<file path="config.mk">
export PLATFORM = ihp-sg13g2
export DESIGN_NAME = reg_file_operand_rd_flat
export DESIGN_NICKNAME = d
export VERILOG_FILES = /design/src/rtl/reg_file_operand_rd_if.sv /design/src/rtl/reg_file_operand_rd.sv /design/src/flat_wrapper.sv
export SDC_FILE = /design/constraint.sdc
export NUM_CORES = 1
export LEC_CHECK = 0
export BUFFER_PORTS_ARGS = -buffer_cell sg13g2_buf_2
export CORE_MARGIN = 20
export CORE_UTILIZATION = 60
export CTS_BUF_LIST = sg13g2_buf_8 sg13g2_buf_16
export DETAILED_ROUTE_END_ITERATION = 6
export PLACE_DENSITY = 0.82
export SLEW_MARGIN = 10
export SYNTH_ARGS = -nofsm -noshare
export SYNTH_HDL_FRONTEND = slang
export SYNTH_SLANG_ARGS = --single-unit
</file>
<file path="constraint.sdc">
create_clock -name clk -period 1.28 [get_ports clk]
set_clock_uncertainty 0.15 [all_clocks]
set_input_delay 0.064 -clock clk [delete_from_list [all_inputs] [get_ports clk]]
set_output_delay 0.064 -clock clk [all_outputs]
set_load 0.1 [all_outputs]
</file>
<file path="src/rtl/reg_file_operand_rd_if.sv">
// Write-back and operand-read bundle between the write-back/ALU side and the
// operand register bank.
interface reg_file_operand_rd_if #(
    parameter  int bits  = 8,
    parameter  int NREGS = 8,
    localparam int AW    = (NREGS > 1) ? $clog2(NREGS) : 1
);
    logic            wr_en;
    logic [AW-1:0]   wr_addr;
    logic [bits-1:0] wr_data;
    logic            rd_req;
    logic [AW-1:0]   rd_addr_a;
    logic [AW-1:0]   rd_addr_b;
    logic            rd_gnt;
    logic            op_ready;
    logic            op_valid;
    logic [bits-1:0] op_a;
    logic [bits-1:0] op_b;

    modport master (
        output wr_en, wr_addr, wr_data, rd_req, rd_addr_a, rd_addr_b, op_ready,
        input  rd_gnt, op_valid, op_a, op_b
    );

    modport slave (
        input  wr_en, wr_addr, wr_data, rd_req, rd_addr_a, rd_addr_b, op_ready,
        output rd_gnt, op_valid, op_a, op_b
    );
endinterface

</file>
<file path="src/rtl/reg_file_operand_rd.sv">
// Operand register bank: stores write-back data and presents operand pairs
// through a registered valid/ready port with write-to-read forwarding.
module reg_file_operand_rd #(
    parameter  int bits  = 8,
    parameter  int NREGS = 8,
    localparam int AW    = (NREGS > 1) ? $clog2(NREGS) : 1
) (
    input  logic                  clk,
    input  logic                  rst_n,
    reg_file_operand_rd_if.slave  bus
);

    typedef enum logic [0:0] {
        ST_EMPTY  = 1'b0,
        ST_LOADED = 1'b1
    } state_e;

    state_e          state_q, state_d;
    logic [bits-1:0] bank_q [NREGS];
    logic [bits-1:0] bank_d [NREGS];
    logic [bits-1:0] op_a_q, op_a_d;
    logic [bits-1:0] op_b_q, op_b_d;
    logic [bits-1:0] cap_a_s, cap_b_s;
    logic            gnt_s;

    // A same-cycle write to the source register wins over the stale bank value.
    function automatic logic [bits-1:0] fwd_sel(
        input logic [AW-1:0]   src,
        input logic            we,
        input logic [AW-1:0]   wa,
        input logic [bits-1:0] wd,
        input logic [bits-1:0] stored
    );
        if (we && (src == wa)) begin
            return wd;
        end else begin
            return stored;
        end
    endfunction

    // Next bank contents: writes are never blocked by the output stall.
    always_comb begin
        for (int i = 0; i < NREGS; i++) begin
            bank_d[i] = (bus.wr_en && (bus.wr_addr == AW'(i))) ? bus.wr_data : bank_q[i];
        end
    end

    // Candidate operand values for a pair accepted this cycle.
    always_comb begin
        cap_a_s = fwd_sel(bus.rd_addr_a, bus.wr_en, bus.wr_addr, bus.wr_data, bank_q[bus.rd_addr_a]);
        cap_b_s = fwd_sel(bus.rd_addr_b, bus.wr_en, bus.wr_addr, bus.wr_data, bank_q[bus.rd_addr_b]);
    end

    // Output handshake: acceptance, next state and operand capture.
    always_comb begin
        state_d = state_q;
        op_a_d  = op_a_q;
        op_b_d  = op_b_q;
        gnt_s   = 1'b0;
        case (state_q)
            ST_EMPTY: begin
                if (bus.rd_req) begin
                    gnt_s   = 1'b1;
                    state_d = ST_LOADED;
                    op_a_d  = cap_a_s;
                    op_b_d  = cap_b_s;
                end else begin
                    state_d = ST_EMPTY;
                end
            end
            ST_LOADED: begin
                if (bus.op_ready && bus.rd_req) begin
                    gnt_s   = 1'b1;
                    state_d = ST_LOADED;
                    op_a_d  = cap_a_s;
                    op_b_d  = cap_b_s;
                end else if (bus.op_ready) begin
                    state_d = ST_EMPTY;
                end else begin
                    // Stalled: the snapshot stays put even if its source is rewritten.
                    state_d = ST_LOADED;
                end
            end
            default: begin
                state_d = ST_EMPTY;
            end
        endcase
    end

    // Register bank storage.
    always_ff @(posedge clk or negedge rst_n) begin
        if (!rst_n) begin
            for (int i = 0; i < NREGS; i++) begin
                bank_q[i] <= {bits{1'b0}};
            end
        end else begin
            bank_q <= bank_d;
        end
    end

    // Output state and operand snapshot registers.
    always_ff @(posedge clk or negedge rst_n) begin
        if (!rst_n) begin
            state_q <= ST_EMPTY;
            op_a_q  <= {bits{1'b0}};
            op_b_q  <= {bits{1'b0}};
        end else begin
            state_q <= state_d;
            op_a_q  <= op_a_d;
            op_b_q  <= op_b_d;
        end
    end

    assign bus.rd_gnt   = gnt_s;
    assign bus.op_valid = (state_q == ST_LOADED);
    assign bus.op_a     = op_a_q;
    assign bus.op_b     = op_b_q;

endmodule

</file>
<file path="src/flat_wrapper.sv">
// flat-port wrapper written by rule: the top's interface ports become plain ports
module reg_file_operand_rd_flat 
#(
    parameter  int bits  = 8,
    parameter  int NREGS = 8,
    localparam int AW    = (NREGS > 1) ? $clog2(NREGS) : 1
)
  (clk, rst_n, bus_wr_en, bus_wr_addr, bus_wr_data, bus_rd_req, bus_rd_addr_a, bus_rd_addr_b, bus_op_ready, bus_rd_gnt, bus_op_valid, bus_op_a, bus_op_b);
  reg_file_operand_rd_if #(.bits(bits), .NREGS(NREGS)) bus_i ();
  input  logic clk;
  input  logic rst_n;
  input wire logic [$bits(bus_i.wr_en)-1:0] bus_wr_en;
  input wire logic [$bits(bus_i.wr_addr)-1:0] bus_wr_addr;
  input wire logic [$bits(bus_i.wr_data)-1:0] bus_wr_data;
  input wire logic [$bits(bus_i.rd_req)-1:0] bus_rd_req;
  input wire logic [$bits(bus_i.rd_addr_a)-1:0] bus_rd_addr_a;
  input wire logic [$bits(bus_i.rd_addr_b)-1:0] bus_rd_addr_b;
  input wire logic [$bits(bus_i.op_ready)-1:0] bus_op_ready;
  output wire logic [$bits(bus_i.rd_gnt)-1:0] bus_rd_gnt;
  output wire logic [$bits(bus_i.op_valid)-1:0] bus_op_valid;
  output wire logic [$bits(bus_i.op_a)-1:0] bus_op_a;
  output wire logic [$bits(bus_i.op_b)-1:0] bus_op_b;
  assign bus_i.wr_en = bus_wr_en;
  assign bus_i.wr_addr = bus_wr_addr;
  assign bus_i.wr_data = bus_wr_data;
  assign bus_i.rd_req = bus_rd_req;
  assign bus_i.rd_addr_a = bus_rd_addr_a;
  assign bus_i.rd_addr_b = bus_rd_addr_b;
  assign bus_i.op_ready = bus_op_ready;
  assign bus_rd_gnt = bus_i.rd_gnt;
  assign bus_op_valid = bus_i.op_valid;
  assign bus_op_a = bus_i.op_a;
  assign bus_op_b = bus_i.op_b;
  reg_file_operand_rd #(.bits(bits), .NREGS(NREGS)) u_core (.clk(clk), .rst_n(rst_n), .bus(bus_i));
endmodule
</file>
Yosys cells after proc, flatten, opt, wreduce, memory -nomap -nowiden
Cells that the tools add are included.
W data, S select, Z words.
{"block": "totals", "register_bits": 81, "output_inout_bits": 18}
{"block": "classes", "n_lt_le_gt_ge": 2, "n_eq_ne": 11, "muxes": 20, "bitwise": 3, "reduce_logical": 13}
{"op": "$mux W8", "n": 10}
{"op": "$bmux W8 S3", "n": 2}
{"op": "$pmux W8 S2", "n": 2}
{"op": "$eq A3 B3 Y1 const B", "n": 4}
{"op": "$logic_and A1 B1 Y1", "n": 11}
{"op": "$ge A4 B4 Y1 const B", "n": 2}
{"op": "$not A3 Y4", "n": 2}
{"op": "$eq A3 B2 Y1 const B", "n": 2}
{"op": "$eq A3 B3 Y1", "n": 2}
{"op": "$mux W1", "n": 4}
{"op": "$ne A2 B2 Y1 const B", "n": 2}
{"op": "$pmux W1 S2", "n": 2}
{"op": "$eq A3 B1 Y1 const B", "n": 1}
{"op": "$logic_not A3 Y1", "n": 1}
{"op": "$reduce_and A2 Y1", "n": 1}
{"op": "$not A1 Y1", "n": 1}

Longest topological paths before layout
Gate-level depths: netlist of run 1.
{"block": "depth", "word_depth": 7, "ltp_mapped": 7, "ltp_nobuf": 4}

Worst setup path after synthesis of run 1
Ideal clock, no wire load.
{"block": "synth_timing", "path_type": "flip-flop to flip-flop", "start": "register u_core.state_q, in the netlist u_core.bus.op_valid", "end": "register u_core.op_a_q[0], in the netlist u_core.bus.op_a[0]", "arrival_time_ns": 1.695, "required_ns": 1.013, "slack_ns": -0.682, "path_stages_with_launch": 7, "synth_period_minus_slack_ns": 1.962, "path_cell_list": "dfrbpq_1 -> nor2b_1 -> buf_2 -> nor2_1 -> and2_1 -> buf_4 -> a21o_1"}
{"block": "synth_via", "elab_chain_len": 3, "word_cells_on_any_way": 5, "classes_between": "eq/ne: 2; mux: 1; bitwise: 1; reduce/logical: 1"}
{"element": "from (decl)", "line": "reg_file_operand_rd.sv:18", "source": "state_e state_q, state_d;"}
{"element": "from (signal assigned)", "line": "reg_file_operand_rd.sv:108", "source": "state_q <= state_d;"}
{"element": "$not A1 Y1"}
{"element": "$ne A2 B2 Y1 (no line)"}
{"element": "$reduce_and A2 Y1 (no line)"}
{"element": "to (signal assigned)", "line": "reg_file_operand_rd.sv:105", "source": "op_a_q <= {bits{1'b0}};"}
{"element": "to (signal assigned)", "line": "reg_file_operand_rd.sv:109", "source": "op_a_q <= op_a_d;"}
{"element": "to (decl)", "line": "reg_file_operand_rd.sv:21", "source": "logic [bits-1:0] op_a_q, op_a_d;"}
Several ways; a longest one is shown, not always the timed one.
A chain may end at the register's enable or synchronous reset.

Worst setup path after layout of run 1
{"block": "layout_timing", "start": "register u_core.state_q, in the netlist u_core.bus.op_valid", "end": "register u_core.op_a_q[5], in the netlist u_core.bus.op_a[5]"}
The elaborated chain is that of the path after synthesis.

==> impl_metrics.env, run 1 <==
export IMPL_grt_first_pass_wirelength_um=23000
export IMPL_synth_cell_area_um2=8020
export IMPL_cts_resized_gates=0
export IMPL_p_leak_nw=288
export IMPL_core_um2=12600
export IMPL_post_dp_hpwl_um=10700
export IMPL_layout_common_cells="80 x mux2_1, 80 x dfrbpq_1, 53 x buf_2"
export IMPL_initialDrtViolationCount=221
export IMPL_latest_clock_arrival_within_the_worst_skew_pair_ns=0.29
export IMPL_detail_route_drc_violations=0
export IMPL_worstSetupStartpointType="flop"
export IMPL_tritonroute_pass_1_iters=4
export IMPL_final_cell_count_no_fill=413
export IMPL_worst_endpoint_arrival_ns=1.20
export IMPL_floorplan_initialDensity_pct=63.5
export IMPL_min_period_over_period_pct=92.1
export IMPL_fanout_violations=1
export IMPL_critPathLaunch="u_core.bus.op_valid$_DFF_PN0_"
export IMPL_dieArea_um2=24200
export IMPL_max_freq_mhz=848
export IMPL_final_setup_slack_of_the_worst_path_ns=0.101
export IMPL_grt_use_total_pct=8.75
export IMPL_finalSetupViolations=0
export IMPL_critical_path_required_ns=1.30
export IMPL_post_route_util_pct=74.2
export IMPL_placedCellCount=369
export IMPL_worst_slew_margin_rel_pct=89.0
export IMPL_grt_start_max_net_pins=17
export IMPL_worst_slew_pin_transition_ns=0.277
export IMPL_grt_overflow_total=0
export IMPL_crit_reg2reg_launch="u_core.bus.op_valid$_DFF_PN0_"
export IMPL_clk_root_buffer_cell="buf_8"
export IMPL_timing_final_crit_period_ns=1.18
export IMPL_h_tree_depth=4
export IMPL_post_synth_inst_count=315
export IMPL_total_power_mw=8.78
export IMPL_status="finished, violations left"
export IMPL_grt_antenna_before_repair=0
export IMPL_tritoncts_buffers=17
export IMPL_maxSlewViolCount=0
export IMPL_clkTransAtPathRegs_ns=0.03
export IMPL_via_per_inst=7.13
export IMPL_unrepaired_setup_endpoints_after_global_routing="false"
export IMPL_port_buffers=39
export IMPL_ctsLongestPathBuffers=2
export IMPL_final_layout_size_suffix_gt1_share_pct=18.9
export IMPL_design_final_nets=422
export IMPL_pre_cts_ws_ns=0.0849
export IMPL_tritoncts_clock_tree="done"
export IMPL_mappedNetlistNets=337
export IMPL_post_synth_cell_area_avg_um2=25.4
export IMPL_timing_hold_worst_start="bus_wr_addr[0]"
export IMPL_yosys_register_bits=81
export IMPL_seq_area_frac_synth_pct=49.5
export IMPL_worst_setup_path_type="reg -> reg"
export IMPL_timing_setup_tns_ns=0
export IMPL_worstHoldPathType="in -> reg"
export IMPL_timing_final_hold_violations=0
export IMPL_layout_cell_area_non_filler_um2=9370
export IMPL_cts_sink_count=81
export IMPL_drt_antenna_net_count=0
export IMPL_routed_via_count=2945
export IMPL_power_per_cell_area_nw_per_um2=937
export IMPL_chipHeight_um=156
export IMPL_globalplace_congestion=0.503
export IMPL_n_antenna_cell=0
export IMPL_fill_cells=485
export IMPL_cts_hold_repair_buffers=12
export IMPL_irDropWorstVdd_mv=7.28
export IMPL_die_x_um=156
export IMPL_num_io_pins=40
export IMPL_dpl_instance_area_um2=8340
export IMPL_post_cts_repair_setup_buffers=0
export IMPL_route_final_wire_length_um=15000
export IMPL_grt_pass1_vias=3069
export IMPL_critical_path_endpoint_type="flop"
export IMPL_routedWlPerCell_um=36.3
export IMPL_syn2layout_area_growth_pct=16.9
export IMPL_crit_path_max_fanout=8
export IMPL_std_cell_rows=29
export IMPL_n_tap_cell=0
export IMPL_violations_in_the_final_reports="fanout limit"
export IMPL_synth_lib_cells_used_distinct=20
export IMPL_holdWs_ns=0.0600
export IMPL_timing_max_cap_violations=0
export IMPL_synth_warning_count=1
## cell type report
| class | count | area (µm²) | area share, % |
|---|---|---|---|
| Clock inverter | 15 | 81.6 | 0.871 |
| Multi-Input combinational cell | 196 | 3510 | 37.5 |
| Clock buffer | 17 | 749 | 8.00 |
| Timing Repair Buffer | 103 | 1050 | 11.2 |
| Inverter | 1 | 10.9 | 0.116 |
| Sequential cell | 81 | 3970 | 42.4 |
## cell usage after synthesis, drive strengths merged
library cell	instances	area (µm²)
or2	1	9.07
nand4	2	21.8
nand3	8	72.6
buf	37	528
and2	2	18.1
nor2b	1	9.07
dfrbpq	81	3970
o21ai	32	290
mux2	80	1450
mux4	32	1220
nor2	7	50.8
nand2	3	21.8
inv	1	10.9
a21o	16	203
nand2b	6	54.4
xnor2	6	87.1
## where the power goes
group / internal [mW] / total [mW] / switching, mW
Clock: 1.90 / 2.74 / 0.841
Sequential: 4.15 / 4.43 / 0.278
Combinational: 0.729 / 1.61 / 0.879
Total: 6.78 / 8.78 / 2.00
## path summary, 6_finish.rpt
kind,slack (ns),to,depth (start not counted)
setup / recovery,0.10,u_core.bus.op_a[5]$_DFFE_PN0P_,5
hold / removal,0.06,u_core.bank_q[63]$_DFFE_PN0P_,4
setup reg to reg,0.10,u_core.bus.op_a[5]$_DFFE_PN0P_,5
hold reg to reg,0.18,u_core.bank_q[53]$_DFFE_PN0P_,1
max in group asynchronous,0.30,u_core.bank_q[51]$_DFFE_PN0P_,4
min in group asynchronous,0.24,u_core.bank_q[44]$_DFFE_PN0P_,2
## cell families (layout without fill, tap and decap cells)
family                 count (synthesis)  count (layout)  synth area share (%)
buffers and inverters                 38             136                  6.72
AO/OA/AOI/OAI                         48              48                  6.16
AND/OR/NAND/NOR                       30              30                  3.21
XOR/XNOR                               6               6                  1.09
flip-flops                            81              81                  49.5
multiplexers                         112             112                  33.3
## registers in the layout (all words and copies together) (netlist names)
signal,flops
u_core.bank_q,64
u_core.bus.op_a,8
u_core.bus.op_b,8
u_core.bus.op_valid,1
## critical path: stages, from the launching register on
cell	delay [ns]
dfrbpq_2	0.19
nor2b_1	0.21
buf_1	0.26
o21ai_1	0.10
o21ai_1	0.06
a21o_1	0.10
## per-layer routing
metal,track usage (%),wire (µm)
Metal3,12.5,6320
Metal4,0,837
Metal5,0,24
Metal2,24.0,7820
No activity file was read; power rests on OpenSTA's default activity.
==> run 2: changes to the inputs <==
- REMOVE_ABC_BUFFERS: unset -> 1
==> run 2 against run 1 <==
The flow still finishes with violations (fanout limit). Sequential share of layout area grew 0.079 points. Non-clock buffer count is the same. Critical path type unchanged. Clock power is essentially flat. Fmax shrank 3.0%. Cell area shrank 0.23%. Clock-buffer cell count is the same. Die area is the same.
==> impl_metrics.env, run 2 (synthesis results as in run 1) <==
export IMPL_timing_max_cap_violations=0
export IMPL_grt_use_total_pct=9.06
export IMPL_detail_route_drc_violations=0
export IMPL_crit_reg2reg_launch="u_core.bus.op_valid$_DFF_PN0_"
export IMPL_total_power_mw=8.82
export IMPL_metal3_usage_pct=14.1
export IMPL_route_final_wire_length_um=15700
export IMPL_n_antenna_cell=0
export IMPL_critical_path_endpoint_type="flop"
export IMPL_clk_root_buffer_cell="buf_8"
export IMPL_via_per_inst=7.31
export IMPL_p_leak_nw=291
export IMPL_worstSetupStartpointType="flop"
export IMPL_initialDrtViolationCount=223
export IMPL_worstHoldPathType="in -> reg"
export IMPL_largest_register="u_core.bank_q"
export IMPL_min_period_over_period_pct=94.9
export IMPL_grt_overflow_total=0
export IMPL_dieArea_um2=24200
export IMPL_irDropWorstVdd_mv=16.8
export IMPL_port_buffers=39
export IMPL_timing_setup_tns_ns=0
export IMPL_syn2layout_area_growth_pct=16.6
export IMPL_holdPathEnd="u_core.bus.op_b[5]$_DFFE_PN0P_"
export IMPL_dpl_instance_area_um2=8320
export IMPL_std_cell_rows=29
export IMPL_final_layout_size_suffix_gt1_share_pct=19.1
export IMPL_cts_sink_count=81
export IMPL_tritonroute_pass_1_iters=4
export IMPL_critical_path_required_ns=1.30
export IMPL_grt_antenna_before_repair=0
export IMPL_worst_slew_pin_transition_ns=0.298
export IMPL_grt_first_pass_wirelength_um=23400
export IMPL_clkTransAtPathRegs_ns=0.03
export IMPL_grt_metal4_usage_pct=0.287
export IMPL_maxSlewViolCount=0
export IMPL_grt_start_max_net_pins=17
export IMPL_chipHeight_um=156
export IMPL_timing_reg2reg_worst_path_depth=6
export IMPL_gr_usage_metal2_pct=22.9
export IMPL_routedWlPerCell_um=38.0
export IMPL_r2r_setup_slk_ns=0.06
export IMPL_worst_hold_path_num_cells=4
export IMPL_power_per_cell_area_nw_per_um2=944
export IMPL_finalSetupViolations=0
export IMPL_layout_common_cells="81 x dfrbpq_1, 80 x mux2_1, 56 x buf_2"
export IMPL_worst_slew_margin_rel_pct=88.1
export IMPL_core_um2=12600
export IMPL_timing_final_hold_violations=0
export IMPL_num_io_pins=40
export IMPL_timing_hold_worst_start="bus_rd_addr_b[0]"
export IMPL_design_final_nets=422
export IMPL_globalplace_congestion=0.487
export IMPL_tritoncts_clock_tree="done"
export IMPL_grt_busiest_layer="Metal2"
export IMPL_h_tree_depth=4
export IMPL_latest_clock_arrival_within_the_worst_skew_pair_ns=0.30
export IMPL_max_freq_mhz=823
export IMPL_mostFrequentLayoutCell="dfrbpq_1"
export IMPL_ctsLongestPathBuffers=2
export IMPL_grt_pass1_vias=3080
export IMPL_floorplan_initialDensity_pct=63.5
export IMPL_layout_cell_area_non_filler_um2=9350
export IMPL_critPathLaunch="u_core.bus.op_valid$_DFF_PN0_"
export IMPL_worst_r2r_endpoint="u_core.bus.op_b[3]$_DFFE_PN0P_"
export IMPL_post_route_util_pct=74.0
export IMPL_fanout_violations=1
export IMPL_status="finished, violations left"
export IMPL_tritoncts_buffers=17
export IMPL_n_tap_cell=0
export IMPL_largest_register_ffs=64
export IMPL_die_x_um=156
export IMPL_worst_setup_path_type="reg -> reg"
export IMPL_routed_via_count=3021
export IMPL_worst_endpoint_arrival_ns=1.24
export IMPL_timing_final_crit_period_ns=1.22
export IMPL_unrepaired_setup_endpoints_after_global_routing="false"
export IMPL_drt_antenna_net_count=0
export IMPL_post_dp_hpwl_um=10900
export IMPL_violations_in_the_final_reports="fanout limit"
export IMPL_crit_path_max_fanout=8
-- run 2: what timing repair did --
action	CTS	global route
resized for setup	1	1
setup endpoints to repair	1	3
setup buffers	0	0
cloned	0	0
endpoints found under the hold margin	90	0
hold buffers	12	0
-- run 2: critical path, cell delays in order, from the launching register on --
cell      delay, ns
dfrbpq_1       0.19
nor2b_1        0.17
buf_2          0.16
buf_2          0.16
o21ai_1        0.09
o21ai_1        0.07
a21o_1         0.10
-- run 2: power by group --
part	internal, mW	switching (mW)
logic	0.727	0.883
registers	4.15	0.303
clock network	1.90	0.858
-- run 2: layer usage --
layer	routed length [µm]	up-vias	part of all wire, %
Metal1	-	1459	-
Metal2	7580	1444	48
Metal3	7180	116	46
Metal4	910	2	5.8
Metal5	36	-	0.23
-- run 2: layout make-up --
class | count | area, µm²
Timing Repair Buffer | 103 | 1030
Inverter | 1 | 10.9
Sequential cell | 81 | 3970
Fill cell | 482 | 3280
Clock buffer | 17 | 749
Clock inverter | 15 | 81.6
Multi-Input combinational cell | 196 | 3510
-- run 2: how the worst max path moves through the flow --
| stage | to | slack [ns] |
|---|---|---|
| global placement | u_core.bus.op_a[5]$_DFFE_PN0P_ | 0.11 |
| finish | u_core.bus.op_b[3]$_DFFE_PN0P_ | 0.06 |
| global route | bus_rd_gnt | 0.01 |
| CTS | u_core.bus.op_a[1]$_DFFE_PN0P_ | 0.05 |
| detailed placement | u_core.bus.op_a[5]$_DFFE_PN0P_ | 0.09 |
| floorplan | u_core.bus.op_a[3]$_DFFE_PN0P_ | -0.79 |
-- run 2: per-stage QoR --
step           hold slack, ns  std cells  setup slack, ns
3_3_place_gp            0.127        369            0.107
3_5_place_dp            0.128        369           0.0917
5_1_grt                0.0709        413           0.0121
6_report               0.0725        413           0.0648
2_1_floorplan          0.0110        278           -0.790
4_1_cts                0.0578        413           0.0491
==> run 3: changes to the inputs <==
- CORE_MARGIN: 20 -> unset
- RECOVER_POWER: unset -> 25
==> run 3 against run 2 <==
The flow still finishes with violations (fanout limit). Setup slack better by 0.053 ns. Sequential share of layout area up 0.33 points. Total power down 0.43%. Combinational power about the same. Clock-buffer cell count unchanged. Critical path depth down 3. Fmax up 4.6%. Register-to-register slack better by 0.13 ns. Core utilization down 3.0 points. First-iteration DRC count down 18%. Clock power about the same. Critical endpoint is now bus_rd_gnt.
==> impl_metrics.env, run 3 (synthesis results as in run 1) <==
export IMPL_status="finished, violations left"
export IMPL_violations_in_the_final_reports="fanout limit"
export IMPL_drt_antenna_net_count=0
export IMPL_mostFrequentLayoutCell="dfrbpq_1"
export IMPL_cp_slowest_cell="buf_2"
export IMPL_floorplan_initialDensity_pct=61.4
export IMPL_cp_top_family="buffers and inverters"
export IMPL_irDropWorstVdd_mv=22.2
export IMPL_h_tree_depth=4
export IMPL_crit_path_max_incr_delay_ns=0.25
export IMPL_timing_reg2reg_worst_path_depth=5
export IMPL_grt_start_max_net_pins=17
export IMPL_min_period_over_period_pct=90.8
export IMPL_via_per_inst=7.34
export IMPL_core_um2=13100
export IMPL_ctsLongestPathBuffers=2
export IMPL_layout_common_cells="81 x dfrbpq_1, 80 x mux2_1, 56 x buf_1"
export IMPL_maxSlewViolCount=0
export IMPL_fill_cells=507
export IMPL_crit_reg2reg_launch="u_core.bus.op_valid$_DFF_PN0_"
export IMPL_initialDrtViolationCount=182
export IMPL_clkTransAtPathRegs_ns=0.03
export IMPL_fanout_violations=1
export IMPL_layout_cell_area_non_filler_um2=9280
export IMPL_timing_final_crit_period_ns=1.16
export IMPL_grt_antenna_before_repair=0
export IMPL_latest_clock_arrival_within_the_worst_skew_pair_ns=0.30
export IMPL_worst_r2r_endpoint="u_core.bus.op_a[7]$_DFFE_PN0P_"
export IMPL_critical_path_endpoint_type="primary output"
export IMPL_worstHoldPathType="in -> reg"
export IMPL_worst_hold_path_num_cells=4
export IMPL_placedCellCount=372
export IMPL_final_layout_size_suffix_gt1_share_pct=13.5
export IMPL_critPathLaunch="u_core.bus.op_valid$_DFF_PN0_"
export IMPL_timing_hold_worst_start="bus_rd_addr_a[1]"
export IMPL_largest_register_ffs=64
export IMPL_cts_resized_gates=0
export IMPL_total_power_mw=8.78
export IMPL_grt_use_total_pct=9.59
export IMPL_dieArea_um2=22700
export IMPL_worst_endpoint_arrival_ns=0.95
export IMPL_n_tap_cell=0
export IMPL_num_io_pins=40
export IMPL_die_x_um=151
export IMPL_design_final_nets=424
export IMPL_port_buffers=39
export IMPL_path_depth=3
export IMPL_max_freq_mhz=861
export IMPL_std_cell_rows=30
export IMPL_crit_path_max_fanout=3
export IMPL_worstPathBufferInverterCount=1
export IMPL_timing_max_cap_violations=0
export IMPL_globalplace_congestion=0.452
export IMPL_tritoncts_buffers=17
export IMPL_syn2layout_area_growth_pct=15.7
export IMPL_worst_slew_pin_transition_ns=0.450
export IMPL_route_final_wire_length_um=15100
export IMPL_p_leak_nw=323
export IMPL_routed_via_count=3045
export IMPL_cts_sink_count=81
export IMPL_post_dp_hpwl_um=11000
export IMPL_worstSetupStartpointType="flop"
export IMPL_chipHeight_um=151
export IMPL_largest_register="u_core.bank_q"
export IMPL_grt_first_pass_wirelength_um=23500
export IMPL_dpl_instance_area_um2=8330
export IMPL_grt_overflow_total=0
export IMPL_timing_final_hold_violations=0
export IMPL_unrepaired_setup_endpoints_after_global_routing="false"
export IMPL_crit_path_end="bus_rd_gnt"
export IMPL_finalSetupViolations=0
export IMPL_n_antenna_cell=0
export IMPL_tritonroute_pass_1_iters=4
export IMPL_r2r_setup_slk_ns=0.19
export IMPL_power_per_cell_area_nw_per_um2=947
export IMPL_final_cell_count_no_fill=415
export IMPL_clk_root_buffer_cell="buf_8"
export IMPL_grt_pass1_vias=3160
export IMPL_tritoncts_clock_tree="done"
export IMPL_worst_slew_margin_rel_pct=82.1
export IMPL_routedWlPerCell_um=36.4
export IMPL_detail_route_drc_violations=0
export IMPL_worst_setup_path_type="reg -> out"
export IMPL_crit_path_cell_trace="nor2b_1 > nor2_1 > buf_2"
export IMPL_critical_path_required_ns=1.07
-- run 3: power breakdown --
| group | switching, mW | internal, mW |
|---|---|---|
| Combinational | 0.886 | 0.715 |
| Sequential | 0.279 | 4.15 |
| Clock | 0.855 | 1.90 |
-- run 3: worst min path at each step --
stage | slack [ns] | end
after floorplan | 0.01 | u_core.bank_q[0]$_DFFE_PN0P_
after global placement | 0.1 | u_core.bus.op_valid$_DFF_PN0_
after detailed placement | 0.11 | u_core.bus.op_valid$_DFF_PN0_
after CTS | 0.04 | u_core.bus.op_a[3]$_DFFE_PN0P_
after global routing | 0.05 | u_core.bus.op_a[3]$_DFFE_PN0P_
final | 0.06 | u_core.bus.op_a[3]$_DFFE_PN0P_
-- run 3: layer usage --
| layer | vias up | global-route usage (%) | wire length [µm] |
|---|---|---|---|
| Metal5 | - | 0 | 0 |
| Metal4 | 0 | 0.408 | 855 |
| Metal3 | 106 | 13.9 | 6290 |
| Metal2 | 1481 | 25.5 | 7960 |
| Metal1 | 1458 | - | - |
-- run 3: repair_timing --
action,4_1_cts,5_1_grt
hold buffers,11,0
endpoints found under the hold margin,81,0
setup endpoints to repair,0,0
setup buffers,0,0
-- run 3: layout make-up --
type / instances / area [µm²] / share of cell area [%]
clock buffers: 17 / 749 / 8.08
clock inverters: 15 / 81.6 / 0.880
inverters: 1 / 10.9 / 0.117
multi-input cells: 196 / 3510 / 37.8
flip-flops and latches: 81 / 3970 / 42.8
repair buffers: 105 / 958 / 10.3
-- run 3: per-stage QoR --
stage	setup TNS (ns)	setup slack [ns]	utilization, %	hold slack, ns
finish	0	0.118	71.0	0.0643
detailed placement	0	0.107	63.7	0.111
CTS	0	0.0952	71.5	0.0449
floorplan	-13.05	-0.790	-	0.0110
global route	0	0.0398	71.0	0.0541
global placement	0	0.140	63.7	0.0971
-- run 3: worst min-delay path: stages --
cell and delay, ns:
buf_2 0.08, mux4_1 0.10, mux2_1 0.10, a21o_1 0.10
